`config.mk`:
```
export PLATFORM = ihp-sg13g2
export DESIGN_NAME = rst_code_decoder
export DESIGN_NICKNAME = d
export VERILOG_FILES = /design/src/rtl/rst_code_decoder.sv
export SDC_FILE = /design/constraint.sdc
export NUM_CORES = 1
export LEC_CHECK = 0
export BUFFER_PORTS_ARGS = -buffer_cell sg13g2_buf_2
export CORE_MARGIN = 24
export CORE_UTILIZATION = 50
export DETAILED_ROUTE_END_ITERATION = 10
export PLACE_DENSITY = 0.76
export SKIP_LAST_GASP = 1
export SLEW_MARGIN = 10
export SYNTH_ARGS = -nofsm -noshare
export SYNTH_HDL_FRONTEND = slang
export SYNTH_SLANG_ARGS = --single-unit
```
`constraint.sdc`:
```
create_clock -name clk -period 0.85 [get_ports clk]
set_input_delay 0.085 -clock clk [delete_from_list [all_inputs] [get_ports clk]]
set_output_delay 0.085 -clock clk [all_outputs]
set_load 0.05 [all_outputs]
```
`src/rtl/rst_code_decoder.sv`:
```
// rst_code_decoder: receiver for the serial reset-code line from the sync board.
// Finds 4-bit frame alignment, qualifies lock and converts ACTIVE codes into a
// stretched synchronous reset pulse.
// Optional feature macro: RST_DECODER_ERR_COUNT_EN (builds the err_count counter).
module rst_code_decoder #(
    parameter int unsigned LOCK_COUNT   = 8,
    parameter int unsigned UNLOCK_COUNT = 4,
    parameter int unsigned RST_HOLD     = 16
) (
    input  logic        clk,
    input  logic        rst,
    input  logic        rst_line,
    output logic        locked,
    output logic        sync_rst,
    output logic        frame_strobe,
    output logic [15:0] err_count
);

    localparam int unsigned GOOD_W = $clog2(LOCK_COUNT + 1);
    localparam int unsigned BAD_W  = $clog2(UNLOCK_COUNT + 1);
    localparam int unsigned HOLD_W = $clog2(RST_HOLD + 1);

    localparam logic [3:0] CODE_IDLE   = 4'b1010;
    localparam logic [3:0] CODE_ACTIVE = 4'b1100;
    localparam logic [3:0] CODE_SLIP   = 4'b1011;

    typedef enum logic [1:0] {
        HUNT,
        CHECK,
        LOCKED
    } state_t;

    state_t              state, state_d;
    logic [3:0]          s, s_d;
    logic [1:0]          ph, ph_d;
    logic [GOOD_W-1:0]   good, good_d;
    logic [BAD_W-1:0]    bad, bad_d;
    logic [HOLD_W-1:0]   hold, hold_d;
    logic                pending, pending_d;
    logic                strobe_d;
    logic                count_err;
    logic                boundary;
    logic                realign;
    logic                w_valid;

    // Next-state: alignment search, lock qualification, ACTIVE/slip handling
    always_comb begin
        state_d   = state;
        s_d       = {s[2:0], rst_line};
        ph_d      = ph + 2'd1;
        good_d    = good;
        bad_d     = bad;
        hold_d    = (hold != '0) ? hold - HOLD_W'(1) : hold;
        pending_d = pending;
        count_err = 1'b0;
        realign   = 1'b0;
        boundary  = (ph == 2'd3);
        w_valid   = (s == CODE_IDLE) || (s == CODE_ACTIVE);

        case (state)
            HUNT: begin
                bad_d     = '0;
                pending_d = 1'b0;
                if (w_valid) begin
                    ph_d    = 2'd0;
                    good_d  = GOOD_W'(1);
                    state_d = CHECK;
                end
            end
            CHECK: begin
                bad_d = '0;
                if (boundary) begin
                    if (w_valid) begin
                        good_d = good + GOOD_W'(1);
                        if (good == GOOD_W'(LOCK_COUNT - 1)) begin
                            state_d = LOCKED;
                        end
                    end else begin
                        state_d = HUNT;
                    end
                end
            end
            LOCKED: begin
                if (s == CODE_ACTIVE) begin
                    realign   = 1'b1;
                    ph_d      = 2'd0;
                    bad_d     = '0;
                    pending_d = 1'b0;
                    hold_d    = HOLD_W'(RST_HOLD);
                end else if (pending && (ph == 2'd1)) begin
                    pending_d = 1'b0;
                    count_err = 1'b1;
                end else if (boundary) begin
                    if (s == CODE_IDLE) begin
                        bad_d = '0;
                    end else if (s == CODE_SLIP) begin
                        pending_d = 1'b1;
                    end else begin
                        count_err = 1'b1;
                    end
                end
                if (count_err) begin
                    if (bad == BAD_W'(UNLOCK_COUNT - 1)) begin
                        state_d   = HUNT;
                        bad_d     = '0;
                        pending_d = 1'b0;
                    end else begin
                        bad_d = bad + BAD_W'(1);
                    end
                end
            end
            default: begin
                state_d = HUNT;
            end
        endcase

        strobe_d = (state_d == LOCKED) && (boundary || realign);
    end

    // State and registered outputs
    always_ff @(posedge clk) begin
        if (rst) begin
            state        <= HUNT;
            s            <= '0;
            ph           <= '0;
            good         <= '0;
            bad          <= '0;
            hold         <= '0;
            pending      <= 1'b0;
            locked       <= 1'b0;
            sync_rst     <= 1'b0;
            frame_strobe <= 1'b0;
        end else begin
            state        <= state_d;
            s            <= s_d;
            ph           <= ph_d;
            good         <= good_d;
            bad          <= bad_d;
            hold         <= hold_d;
            pending      <= pending_d;
            locked       <= (state_d == LOCKED);
            sync_rst     <= (hold_d != '0);
            frame_strobe <= strobe_d;
        end
    end

`ifdef RST_DECODER_ERR_COUNT_EN
    logic [15:0] err_q;

    // Saturating count of invalid codes seen while locked
    always_ff @(posedge clk) begin
        if (rst) begin
            err_q <= '0;
        end else if (count_err && (err_q != 16'hFFFF)) begin
            err_q <= err_q + 16'd1;
        end
    end

    assign err_count = err_q;
`else
    assign err_count = '0;
`endif

endmodule

```
# [After elaboration in Yosys (flattened, before gate mapping)]
# Cells that the tools add are included.
[totals] register_bits=24 in_bits=3 out_inout_bits=19 wordCells=83
[op_classes] n_addsub=4 eq_ne=16 muxes=40 reduce_logical=13
[ops] operator="$mux W3" count=6
[ops] operator="$mux W2" count=8
[ops] operator="$mux W1" count=15
[ops] operator="$mux W5" count=3
[ops] operator="$eq A4 B4 Y1 const B" count=3
[ops] operator="$mux W4" count=3
[ops] operator="$ne A4 B4 Y1 const B" count=3
[ops] operator="$reduce_bool A5 Y1" count=2
[ops] operator="$pmux W4 S2" count=1
[ops] operator="$reduce_and A4 Y1" count=2
[ops] operator="$eq A2 B2 Y1 const B" count=3
[ops] operator="$ne A2 B2 Y1 const B" count=3
[ops] operator="$pmux W2 S3" count=1
[ops] operator="$pmux W3 S2" count=1
[ops] operator="$reduce_bool A2 Y1" count=3
[ops] operator="$sub A5 B1 Y5 const B" count=1
[ops] operator="$add A4 B1 Y4 const B" count=1
[ops] operator="$eq A2 B1 Y1 const B" count=2
[ops] operator="$eq A4 B3 Y1 const B" count=1
[ops] operator="$pmux W2 S2" count=1
[ops] operator="$add A3 B1 Y3 const B" count=1
[ops] operator="$eq A3 B2 Y1 const B" count=1
[ops] operator="$add A2 B1 Y2 const B" count=1
[ops] operator="$logic_and A1 B1 Y1" count=2
[ops] operator="4 further kinds" count=5

# [Longest topological paths before layout]
# Gate-level depths: netlist of run 1.
[depth] depth_word=11 depth_mapped=6

# [Worst setup path after synthesis of run 1]
# Ideal clock, no wire load.
[synth_path] kind="reg-to-reg" startpoint="reg locked (netlist name)" endpoint="reg bad[0]" setup_ns=0.123 arrival_ns=0.930 required_ns=0.727 setup_slack_ns=-0.203 stages_incl_launch_ff=6 synth_period_minus_slack_ns=1.053 path_cell_list="dfrbpq_1 > nand2b_2 > a221oi_1 > a22oi_1 > mux2_1 > nor2_2"
[synth_lines] item="end signal: assignment" line="127" text="bad <= '0;"
[synth_lines] item="end signal: assignment" line="138" text="bad <= bad_d;"
[synth_lines] item="end: declaration" line="37" text="logic [BAD_W-1:0] bad, bad_d;"

# [Worst setup path after layout of run 1]
[layout_path] startpoint="reg s[1]" endpoint="reg bad[0]"
[layout_between] elab_chain_len=9
[layout_rtl] item="start: declaration" line="34" text="logic [3:0] s, s_d;"
[layout_rtl] item="start signal: assignment" line="124" text="s <= '0;"
[layout_rtl] item="start signal: assignment" line="135" text="s <= s_d;"
[layout_rtl] item="$eq A4 B4 Y1" line="96" text="end else if (s == CODE_SLIP) begin"
[layout_rtl] item="$mux W1" line="96"
[layout_rtl] item="$mux W1" line="94" text="if (s == CODE_IDLE) begin"
[layout_rtl] item="$mux W1" line="93" text="end else if (boundary) begin"
[layout_rtl] item="$mux W1" line="90" text="end else if (pending && (ph == 2'd1)) begin"
[layout_rtl] item="$mux W1" line="84" text="if (s == CODE_ACTIVE) begin"
[layout_rtl] item="$mux W1" line="60" text="case (state)"
[layout_rtl] item="$ne A4 B4 Y1 (no line) or $mux W3 (tied branches)"
[layout_rtl] item="$reduce_and A4 Y1 (no line) or $pmux W3 S2 (tied branches)"
# Several ways; a longest one is shown, not always the timed one. The select of a mux whose other input is x is not followed.
# A chain may end at the register's enable or synchronous reset.

==> results.yml, run 1 <==
synthesis:
  syn-cell-area_sq_mm: 0.00229
  synth_ff_type: "dfrbpq_1"
  synth_most_common_cell: "dfrbpq_1"
  synth_commonest_cells: "23 x dfrbpq_1, 18 x buf_1, 13 x nand2_1"
  ys_ff_latch: 23
  yosysTopAreaCellShare: 0.491
  ys_types: 32
  synth.yosys.warnings: 1
  yosysTopAreaCell: "dfrbpq_1"
  synth.avg_cell_area_sq_um: 15.7
  synth_area_leaders: "dfrbpq_1 49%, buf_1 5.7%, a21oi_1 4.4%"
  ys_seq_area_frac: 0.491
  syn_inst: 146
placed_design:
  port_buffers: 5
  dp_cells: 205
  dpl_cell_area_sq_mm: 0.00271
  hpwlAfterDp_mm: 3.23
  globalplace.congestion: 0.548
clocking:
  worstSkewPairLatency_ps: 190
  cts_root_buffer: "buf_2"
  clockBufferDepth: 2
  htreeDepth: 2
  clock_sinks: 23
  cts_buffers: 5
  postCtsHoldBufs: 0
  tritoncts: "built"
  clk_pin_slew_ps: 70
grt:
  grt_pass1_vias: 1160
  grt_antenna_before_repair: 0
  grt.overflow.total: 0
  grt_pass1_wl_mm: 7.04
  grtUsageTotal: 0.0460
  grt_max_degree: 9
detailed_routing:
  dr.pass1.iters: 4
  wire_per_inst_um: 19.8
  drtIter0Drc: 82
  antenna_left: 0
  wirelength_mm: 4.33
  routed-wl-metal4_um: 124
  avgViaCountPerCell: 5.15
  wl_metal3_mm: 1.67
  vias: 1128
  wirelength_metal2_mm: 2.54
  drc: 0
die:
  fp.dieH_um: 116
  row_count: 17
  ios: 22
  die_x_um: 116
  initial_core_util: 0.527
  taps: 0
  die_area_sq_mm: 0.0134
  coreArea_sq_mm: 0.00435
setup_path:
  path_cells: "buf_1 > nand2b_1 > o21ai_1 > a22oi_1 > mux2_1 > nor2_2"
  worstSetupPathType: "flop to flop"
  cp_top_family: "compound AO/OA/AOI/OAI gates"
  start_kind: "flop"
  crit_slowest_cell: "dfrbpq_2"
  crit_path_end_kind: "flop"
  cp.required_ps: 930
  path_buf_inv: 1
  path_max_fanout: 4
  critPathArrivalTime_ps: 1080
  slowest_delay_ps: 230
run:
  drv_cap: 0
outcome:
  violations: "negative setup slack"
  status: "finished, violations left"
sta:
  fin_crit_ps: 1000
  fin_crit_sh: 1.18
  clock_skew_ps: 3.36
  fmax_mhz: 999
  drv_slew: 0
  worst_slack_ps: -151
  maxSlewHeadroom: 0.928
  final_hold_viol_count: 0
  rsz0062_at_grt: "yes"
  worst_pin_slew_ps: 180
  finalSetupTns_ps: -1810
  setup_viol: 18
  drv_fanout: 0
pwr:
  peakVddDrop_uv: 6340
  p_leak_nw: 100
  power_density_mw_per_mm2: 825
  finalPower_w: 0.00243
finish:
  drive_gt1_frac: 0.237
  instances_no_fill: 219
  num_antenna_cells: 0
  final_nets: 223
  areaGrowthSynthToFinish_pct: 28.2
  final_area_sq_mm: 0.00294
hold_path:
  hold_class: "primary input to flop"
cell families (layout without fill, tap and decap cells):
group | Yosys count | after routing | synth area share
AO/OA/AOI/OAI | 25 | 25 | 0.111
other | 2 | 39 | 0.00633
multiplexers | 1 | 1 | 0.00791
flip-flops | 23 | 23 | 0.491
AND/OR/NAND/NOR | 69 | 69 | 0.278
buffers and inverters | 23 | 59 | 0.0862
XOR/XNOR | 3 | 3 | 0.0190
worst register-to-register path: stages, from the launching register on:
cell and delay [ps]:
dfrbpq_2 230, buf_1 90, nand2b_1 90, o21ai_1 140
a22oi_1 140, mux2_1 160, nor2_2 40
cells in the final DEF, fill, tap and decap left out, drive strengths merged:
| cell | instances |
|---|---|
| xor2 | 2 |
| nand3b | 1 |
| nor2 | 10 |
| inv | 5 |
| nand2 | 13 |
| nor2b | 10 |
| a21oi | 11 |
| tielo | 16 |
| nor3 | 8 |
| mux2 | 1 |
| xnor2 | 1 |
| nand2b | 9 |
| and2 | 4 |
| or2 | 2 |
| a22oi | 2 |
| a21o | 5 |
| and4 | 1 |
| a221oi | 1 |
| tiehi | 23 |
| nand4 | 2 |
| o21ai | 6 |
| nand3 | 5 |
| dfrbpq | 23 |
| and3 | 2 |
| nor4 | 2 |
| buf | 54 |
area by class of cell:
type | count | area (sq um)
Fill cell | 227 | 1410
Sequential cell | 23 | 1140
Multi-Input combinational cell | 98 | 1040
Timing Repair Buffer | 49 | 403
Tie cell | 39 | 283
Clock buffer | 5 | 45.4
Inverter | 4 | 21.8
Clock inverter | 1 | 5.44
per-layer routing:
metal / global-route usage / vias up / part of all wire
Metal1: - / 601 / -
Metal2: 0.127 / 493 / 0.59
Metal3: 0.0647 / 34 / 0.39
Metal4: 0 / 0 / 0.029
Metal5: 0 / - / 0
repair_timing:
item,CTS,global route
setup buffers,8,3
pin swaps,18,8
resized for setup,19,9
endpoints found under the setup margin,18,19
cloned,0,0
final timing paths:
path | startpoint | to | slack [ps] | cells after the start
max | s[1] | bad[0] | -150 | 6
min | rst_line | s[0] | 40 | 2
max reg2reg | s[1] | bad[0] | -150 | 6
min reg2reg | bad[2] | bad[2] | 290 | 2
state kept, by name (all words and copies together), names as in the netlist:
| register | cells |
|---|---|
| pending | 1 |
| ph | 2 |
| hold | 5 |
| sync_rst | 1 |
| state | 1 |
| s | 4 |
| good | 4 |
| frame_strobe | 1 |
| bad | 3 |
| locked | 1 |
power breakdown:
group	total (W)	switching (W)	internal (W)
logic	0.000450	0.000272	0.000178
registers	0.00164	0.0000425	0.00160
clock network	0.000336	0.000214	0.000121
total	0.00243	0.000529	0.00190
stage by stage:
stage | utilization | hold slack (ps) | setup slack (ps)
after floorplan | - | 175 | -80.9
after global placement | 0.624 | 239 | -103
after detailed placement | 0.624 | 243 | -117
after CTS | 0.666 | 31.9 | -116
after global routing | 0.676 | 12.6 | -223
final | 0.676 | 36.8 | -151
Note: power is estimated with default switching activity, not from simulation.
==> run 2, diff against run 1 <==
--- a/config.mk
+++ b/config.mk
@@ -7,9 +7,10 @@
 export LEC_CHECK = 0
 export BUFFER_PORTS_ARGS = -buffer_cell sg13g2_buf_2
 export CORE_MARGIN = 24
-export CORE_UTILIZATION = 50
+export CORE_UTILIZATION = 56
 export DETAILED_ROUTE_END_ITERATION = 10
-export PLACE_DENSITY = 0.76
+export GPL_TIMING_DRIVEN = 0
+export PLACE_DENSITY = 0.81
 export SKIP_LAST_GASP = 1
 export SLEW_MARGIN = 10
 export SYNTH_ARGS = -nofsm -noshare
==> constraint.sdc (replaced) <==
create_clock -name clk -period 1 [get_ports clk]
set_input_delay 0.1 -clock clk [delete_from_list [all_inputs] [get_ports clk]]
set_output_delay 0.1 -clock clk [all_outputs]
set_load 0.05 [all_outputs]
==> run 2 against run 1 <==
Compared with the run above: the flow still finishes with violations (negative setup slack); die area shrank 6.3%; worst hold slack better by 9.7 ps; largest cell class unchanged; count of clock-buffer cells in the layout unchanged; clock skew increased by 2.0 ps; core utilization increased by 6.7 points; cell count fell by 1.8%; combinational power decreased by 30%; register-to-register slack improved by 90 ps; critical endpoint unchanged; routed wire length fell by 1.9%; flip-flop and latch count is the same; largest power group unchanged.
==> results.yml, run 2 (synthesis gave the netlist of run 1 again) <==
finish:
  num_antenna_cells: 0
  largest_register_ffs: 5
  instances_no_fill: 215
  drive_gt1_frac: 0.214
  areaGrowthSynthToFinish_pct: 25.2
  final_area_sq_mm: 0.00287
  mostFrequentLayoutCells: "34 x buf_1, 23 x tiehi, 16 x tielo, 15 x dfrbpq_1, 15 x buf_2"
  top_regs: "hold: 5 flops, good: 4 flops, s: 4 flops"
  final_common_cell: "buf_1"
  top_register: "hold"
  nFillCells: 171
  final_nets: 219
sta:
  drv_fanout: 0
  worst_pin_slew_ps: 188
  fin_crit_ps: 1060
  whs_ps: 46.5
  maxSlewHeadroom: 0.925
  rsz0062_at_grt: "yes"
  final_hold_viol_count: 0
  fmax_mhz: 943
  fin_crit_sh: 1.06
  worst_slack_ps: -60.4
  setup_viol: 10
  drv_slew: 0
  clock_skew_ps: 5.39
setup_path:
  crit_path_end_kind: "flop"
  cp.required_ps: 1080
  path_max_fanout: 5
  worstSetupPathType: "flop to flop"
  start_kind: "flop"
  critPathArrivalTime_ps: 1140
detailed_routing:
  wire_per_inst_um: 19.7
  drc: 0
  routed-wl-metal4_um: 279
  vias: 1157
  antenna_left: 0
  dr.pass1.iters: 4
  wirelength_mm: 4.24
  avgViaCountPerCell: 5.38
  drtIter0Drc: 103
  wl_metal3_mm: 1.95
  wirelength_metal2_mm: 2.01
grt:
  grtUsageTotal: 0.0478
  grt_pass1_vias: 1158
  grt_max_degree: 9
  grt_antenna_before_repair: 0
  grt_pass1_wl_mm: 6.59
  grt.overflow.total: 0
die:
  coreArea_sq_mm: 0.00386
  taps: 0
  die_area_sq_mm: 0.0125
  row_count: 16
  ios: 22
  die_x_um: 112
  fp.dieH_um: 112
  initial_core_util: 0.594
placed_design:
  dp_cells: 192
  globalplace.congestion: 0.527
  hpwlAfterDp_mm: 3.04
  port_buffers: 5
  dpl_cell_area_sq_mm: 0.00264
pwr:
  power_density_mw_per_mm2: 699
  finalPower_w: 0.00201
  p_leak_nw: 77.5
  peakVddDrop_uv: 4450
hold_path:
  hold_class: "primary input to flop"
clocking:
  tritoncts: "built"
  cts_root_buffer: "buf_2"
  worstSkewPairLatency_ps: 200
  cts_buffers: 5
  clock_sinks: 23
  clk_pin_slew_ps: 60
  clockBufferDepth: 2
  htreeDepth: 2
outcome:
  violations: "negative setup slack"
  status: "finished, violations left"
run:
  drv_cap: 0
-- run 2: timing repair --
action,CTS,global route
setup endpoints to repair,13,17
setup buffers,10,10
hold buffers,0,0
pin swaps,5,22
resized for setup,13,17
-- run 2: power by group --
part / switching, W / internal (W)
combinational: 0.000195 / 0.000120
sequential: 0.0000473 / 0.00136
clock: 0.000183 / 0.000103
total: 0.000425 / 0.00158
-- run 2: metrics by stage --
stage,utilization,setup slack (ps),setup TNS [ps]
6_report,0.743,-60.4,-414
2_1_floorplan,-,54.1,0
3_3_place_gp,0.676,-47.6,-89.7
5_1_grt,0.743,-136,-1440
3_5_place_dp,0.683,-235,-851
4_1_cts,0.714,-20.7,-29.7
-- run 2: worst paths after layout --
| check | from | end | slack, ps | cells after the start |
|---|---|---|---|---|
| worst max-delay path | s[2] | bad[0] | -60 | 5 |
| worst min-delay path | rst_line | s[0] | 50 | 2 |
| worst max register to register | s[2] | bad[0] | -60 | 5 |
| worst min register to register | bad[2] | bad[2] | 300 | 2 |
-- run 2: routing by layer --
| layer | vias up | GRT usage | share of wire |
|---|---|---|---|
| Metal5 | - | 0 | 0 |
| Metal4 | 0 | 0.00572 | 0.066 |
| Metal3 | 50 | 0.0797 | 0.46 |
| Metal2 | 514 | 0.110 | 0.47 |
| Metal1 | 593 | - | - |
-- run 2: cell type report --
type                    count  area, sq um  share of cell area
repair buffers             27          221              0.0771
inverters                   4         21.8             0.00759
flip-flops and latches     23         1140               0.398
multi-input cells          98         1020               0.356
clock inverters             1         5.44             0.00190
plain buffers              18          131              0.0455
tie cells                  39          283              0.0986
clock buffers               5         45.4              0.0158
-- run 2: worst max-delay path, stage by stage, from the launching register on --
cell and delay [ps]:
dfrbpq_2 220, nor2b_2 130, a221oi_1 110, a22oi_1 200, mux2_1 220, nor2_2 60
==> run 3, diff against run 2 <==
--- a/config.mk
+++ b/config.mk
@@ -10,7 +10,7 @@
 export CORE_UTILIZATION = 56
 export DETAILED_ROUTE_END_ITERATION = 10
 export GPL_TIMING_DRIVEN = 0
-export PLACE_DENSITY = 0.81
+export PLACE_DENSITY_LB_ADDON = 0.15
 export SKIP_LAST_GASP = 1
 export SLEW_MARGIN = 10
 export SYNTH_ARGS = -nofsm -noshare
==> run 3 against run 2 <==
Compared with the run above: the run still ends with negative setup slack unresolved; via count is 1.4% lower; total power hardly changed; highest routed layer unchanged; clock power is 2% higher; worst hold slack better by 4.4 ps; fmax is 0.67% higher; routed wire length is 0.54% lower; sequential power hardly changed; critical endpoint is now bad[1]; sequential share of layout area is 0.32 points lower.
==> results.yml, run 3 (synthesis gave the netlist of run 1 again) <==
outcome:
  status: "finished, violations left"
  violations: "negative setup slack"
detailed_routing:
  wire_per_inst_um: 19.3
  wirelength_metal2_mm: 2.15
  drc: 0
  routed-wl-metal4_um: 223
  antenna_left: 0
  drtIter0Drc: 118
  wl_metal3_mm: 1.85
  vias: 1141
  dr.pass1.iters: 4
  wirelength_mm: 4.22
  avgViaCountPerCell: 5.21
pwr:
  p_leak_nw: 75.2
  finalPower_w: 0.00201
  peakVddDrop_uv: 6500
  power_density_mw_per_mm2: 694
grt:
  grt.overflow.total: 0
  grtUsageTotal: 0.0465
  grt_max_degree: 9
  grt_pass1_vias: 1098
  grt_pass1_wl_mm: 6.46
  grt_antenna_before_repair: 0
clocking:
  clockBufferDepth: 2
  cts_buffers: 5
  clock_sinks: 23
  tritoncts: "built"
  clk_pin_slew_ps: 60
  htreeDepth: 2
  cts_root_buffer: "buf_2"
  worstSkewPairLatency_ps: 200
  postCtsHoldBufs: 0
sta:
  final_hold_viol_count: 0
  rsz0062_at_grt: "yes"
  drv_fanout: 0
  worst_slack_ps: -53.4
  fmax_mhz: 949
  worst_pin_slew_ps: 190
  fin_crit_ps: 1050
  whs_ps: 50.9
  maxSlewHeadroom: 0.924
  drv_slew: 0
  clock_skew_ps: 4.99
  fin_crit_sh: 1.05
  setup_viol: 4
die:
  fp.dieH_um: 112
  coreArea_sq_mm: 0.00386
  initial_core_util: 0.594
  row_count: 16
  ios: 22
  die_x_um: 112
  taps: 0
  die_area_sq_mm: 0.0125
placed_design:
  port_buffers: 5
  pre_cts_ws_ps: -225
  globalplace.congestion: 0.537
  hpwlAfterDp_mm: 2.91
finish:
  top_register: "hold"
  largest_register_ffs: 5
  final_util: 0.750
  nFillCells: 176
  drive_gt1_frac: 0.192
  final_common_cell: "buf_1"
  num_antenna_cells: 0
  top_regs: "hold: 5 flops, good: 4 flops, s: 4 flops"
  areaGrowthSynthToFinish_pct: 26.2
  mostFrequentLayoutCells: "37 x buf_1, 23 x tiehi, 16 x tielo, 15 x dfrbpq_1, 15 x buf_2"
  final_nets: 223
setup_path:
  cp.required_ps: 1080
  path_max_fanout: 4
  cp_top_family: "compound AO/OA/AOI/OAI gates"
  crit_slowest_cell: "dfrbpq_2"
  crit_path_end_kind: "flop"
  path_buf_inv: 2
  worstSetupPathType: "flop to flop"
  critPathArrivalTime_ps: 1130
  r2r_slack_ps: -50
  path_cells: "buf_2 > nor2b_2 > a221oi_1 > a22oi_1 > buf_1 > a21o_1 > nand2_2"
  slowest_delay_ps: 220
  start_kind: "flop"
hold_path:
  hold_class: "primary input to flop"
run:
  drv_cap: 0
run 3: area by class of cell:
type                       count  area (sq um)  area share
buffer                        18           131      0.0451
clock buffer                   5          45.4      0.0157
clock inverter                 1          5.44     0.00188
inverter                       4          21.8     0.00752
multi-input combinational     98          1000       0.345
sequential                    23          1140       0.394
tie                           39           283      0.0978
timing repair buffer          31           267      0.0922
run 3: per-stage QoR:
step           TNS (ps)  instance area, sq um  instances
3_5_place_dp       -895                  2640        192
4_1_cts          -0.209                  2760        208
6_report           -116                  2890        219
5_1_grt           -1290                  2890        219
3_3_place_gp      -93.3                  2610        188
2_1_floorplan         0                  2560        183
run 3: repair_timing:
item / 4_1_cts / 5_1_grt
setup buffers: 11 / 11
gates resized for setup: 12 / 14
endpoints found under the setup margin: 12 / 15
pin swaps: 5 / 14
run 3: worst paths after layout:
check                               from     end  cells after the start
worst max register to register      s[1]  bad[1]                      7
worst min register to register    bad[2]  bad[2]                      2
worst max-delay path                s[1]  bad[1]                      7
worst min-delay path            rst_line    s[0]                      2
run 3: report_power, final:
group / switching (W) / internal [W]
sequential: 0.0000477 / 0.00136
combinational: 0.000193 / 0.000118
clock: 0.000188 / 0.000103
run 3: metal layers:
layer	vias to the layer above	GRT usage	part of all wire
Metal1	604	-	-
Metal2	488	0.113	0.51
Metal4	0	0.000382	0.053
Metal3	49	0.0765	0.44
Metal5	-	0	0
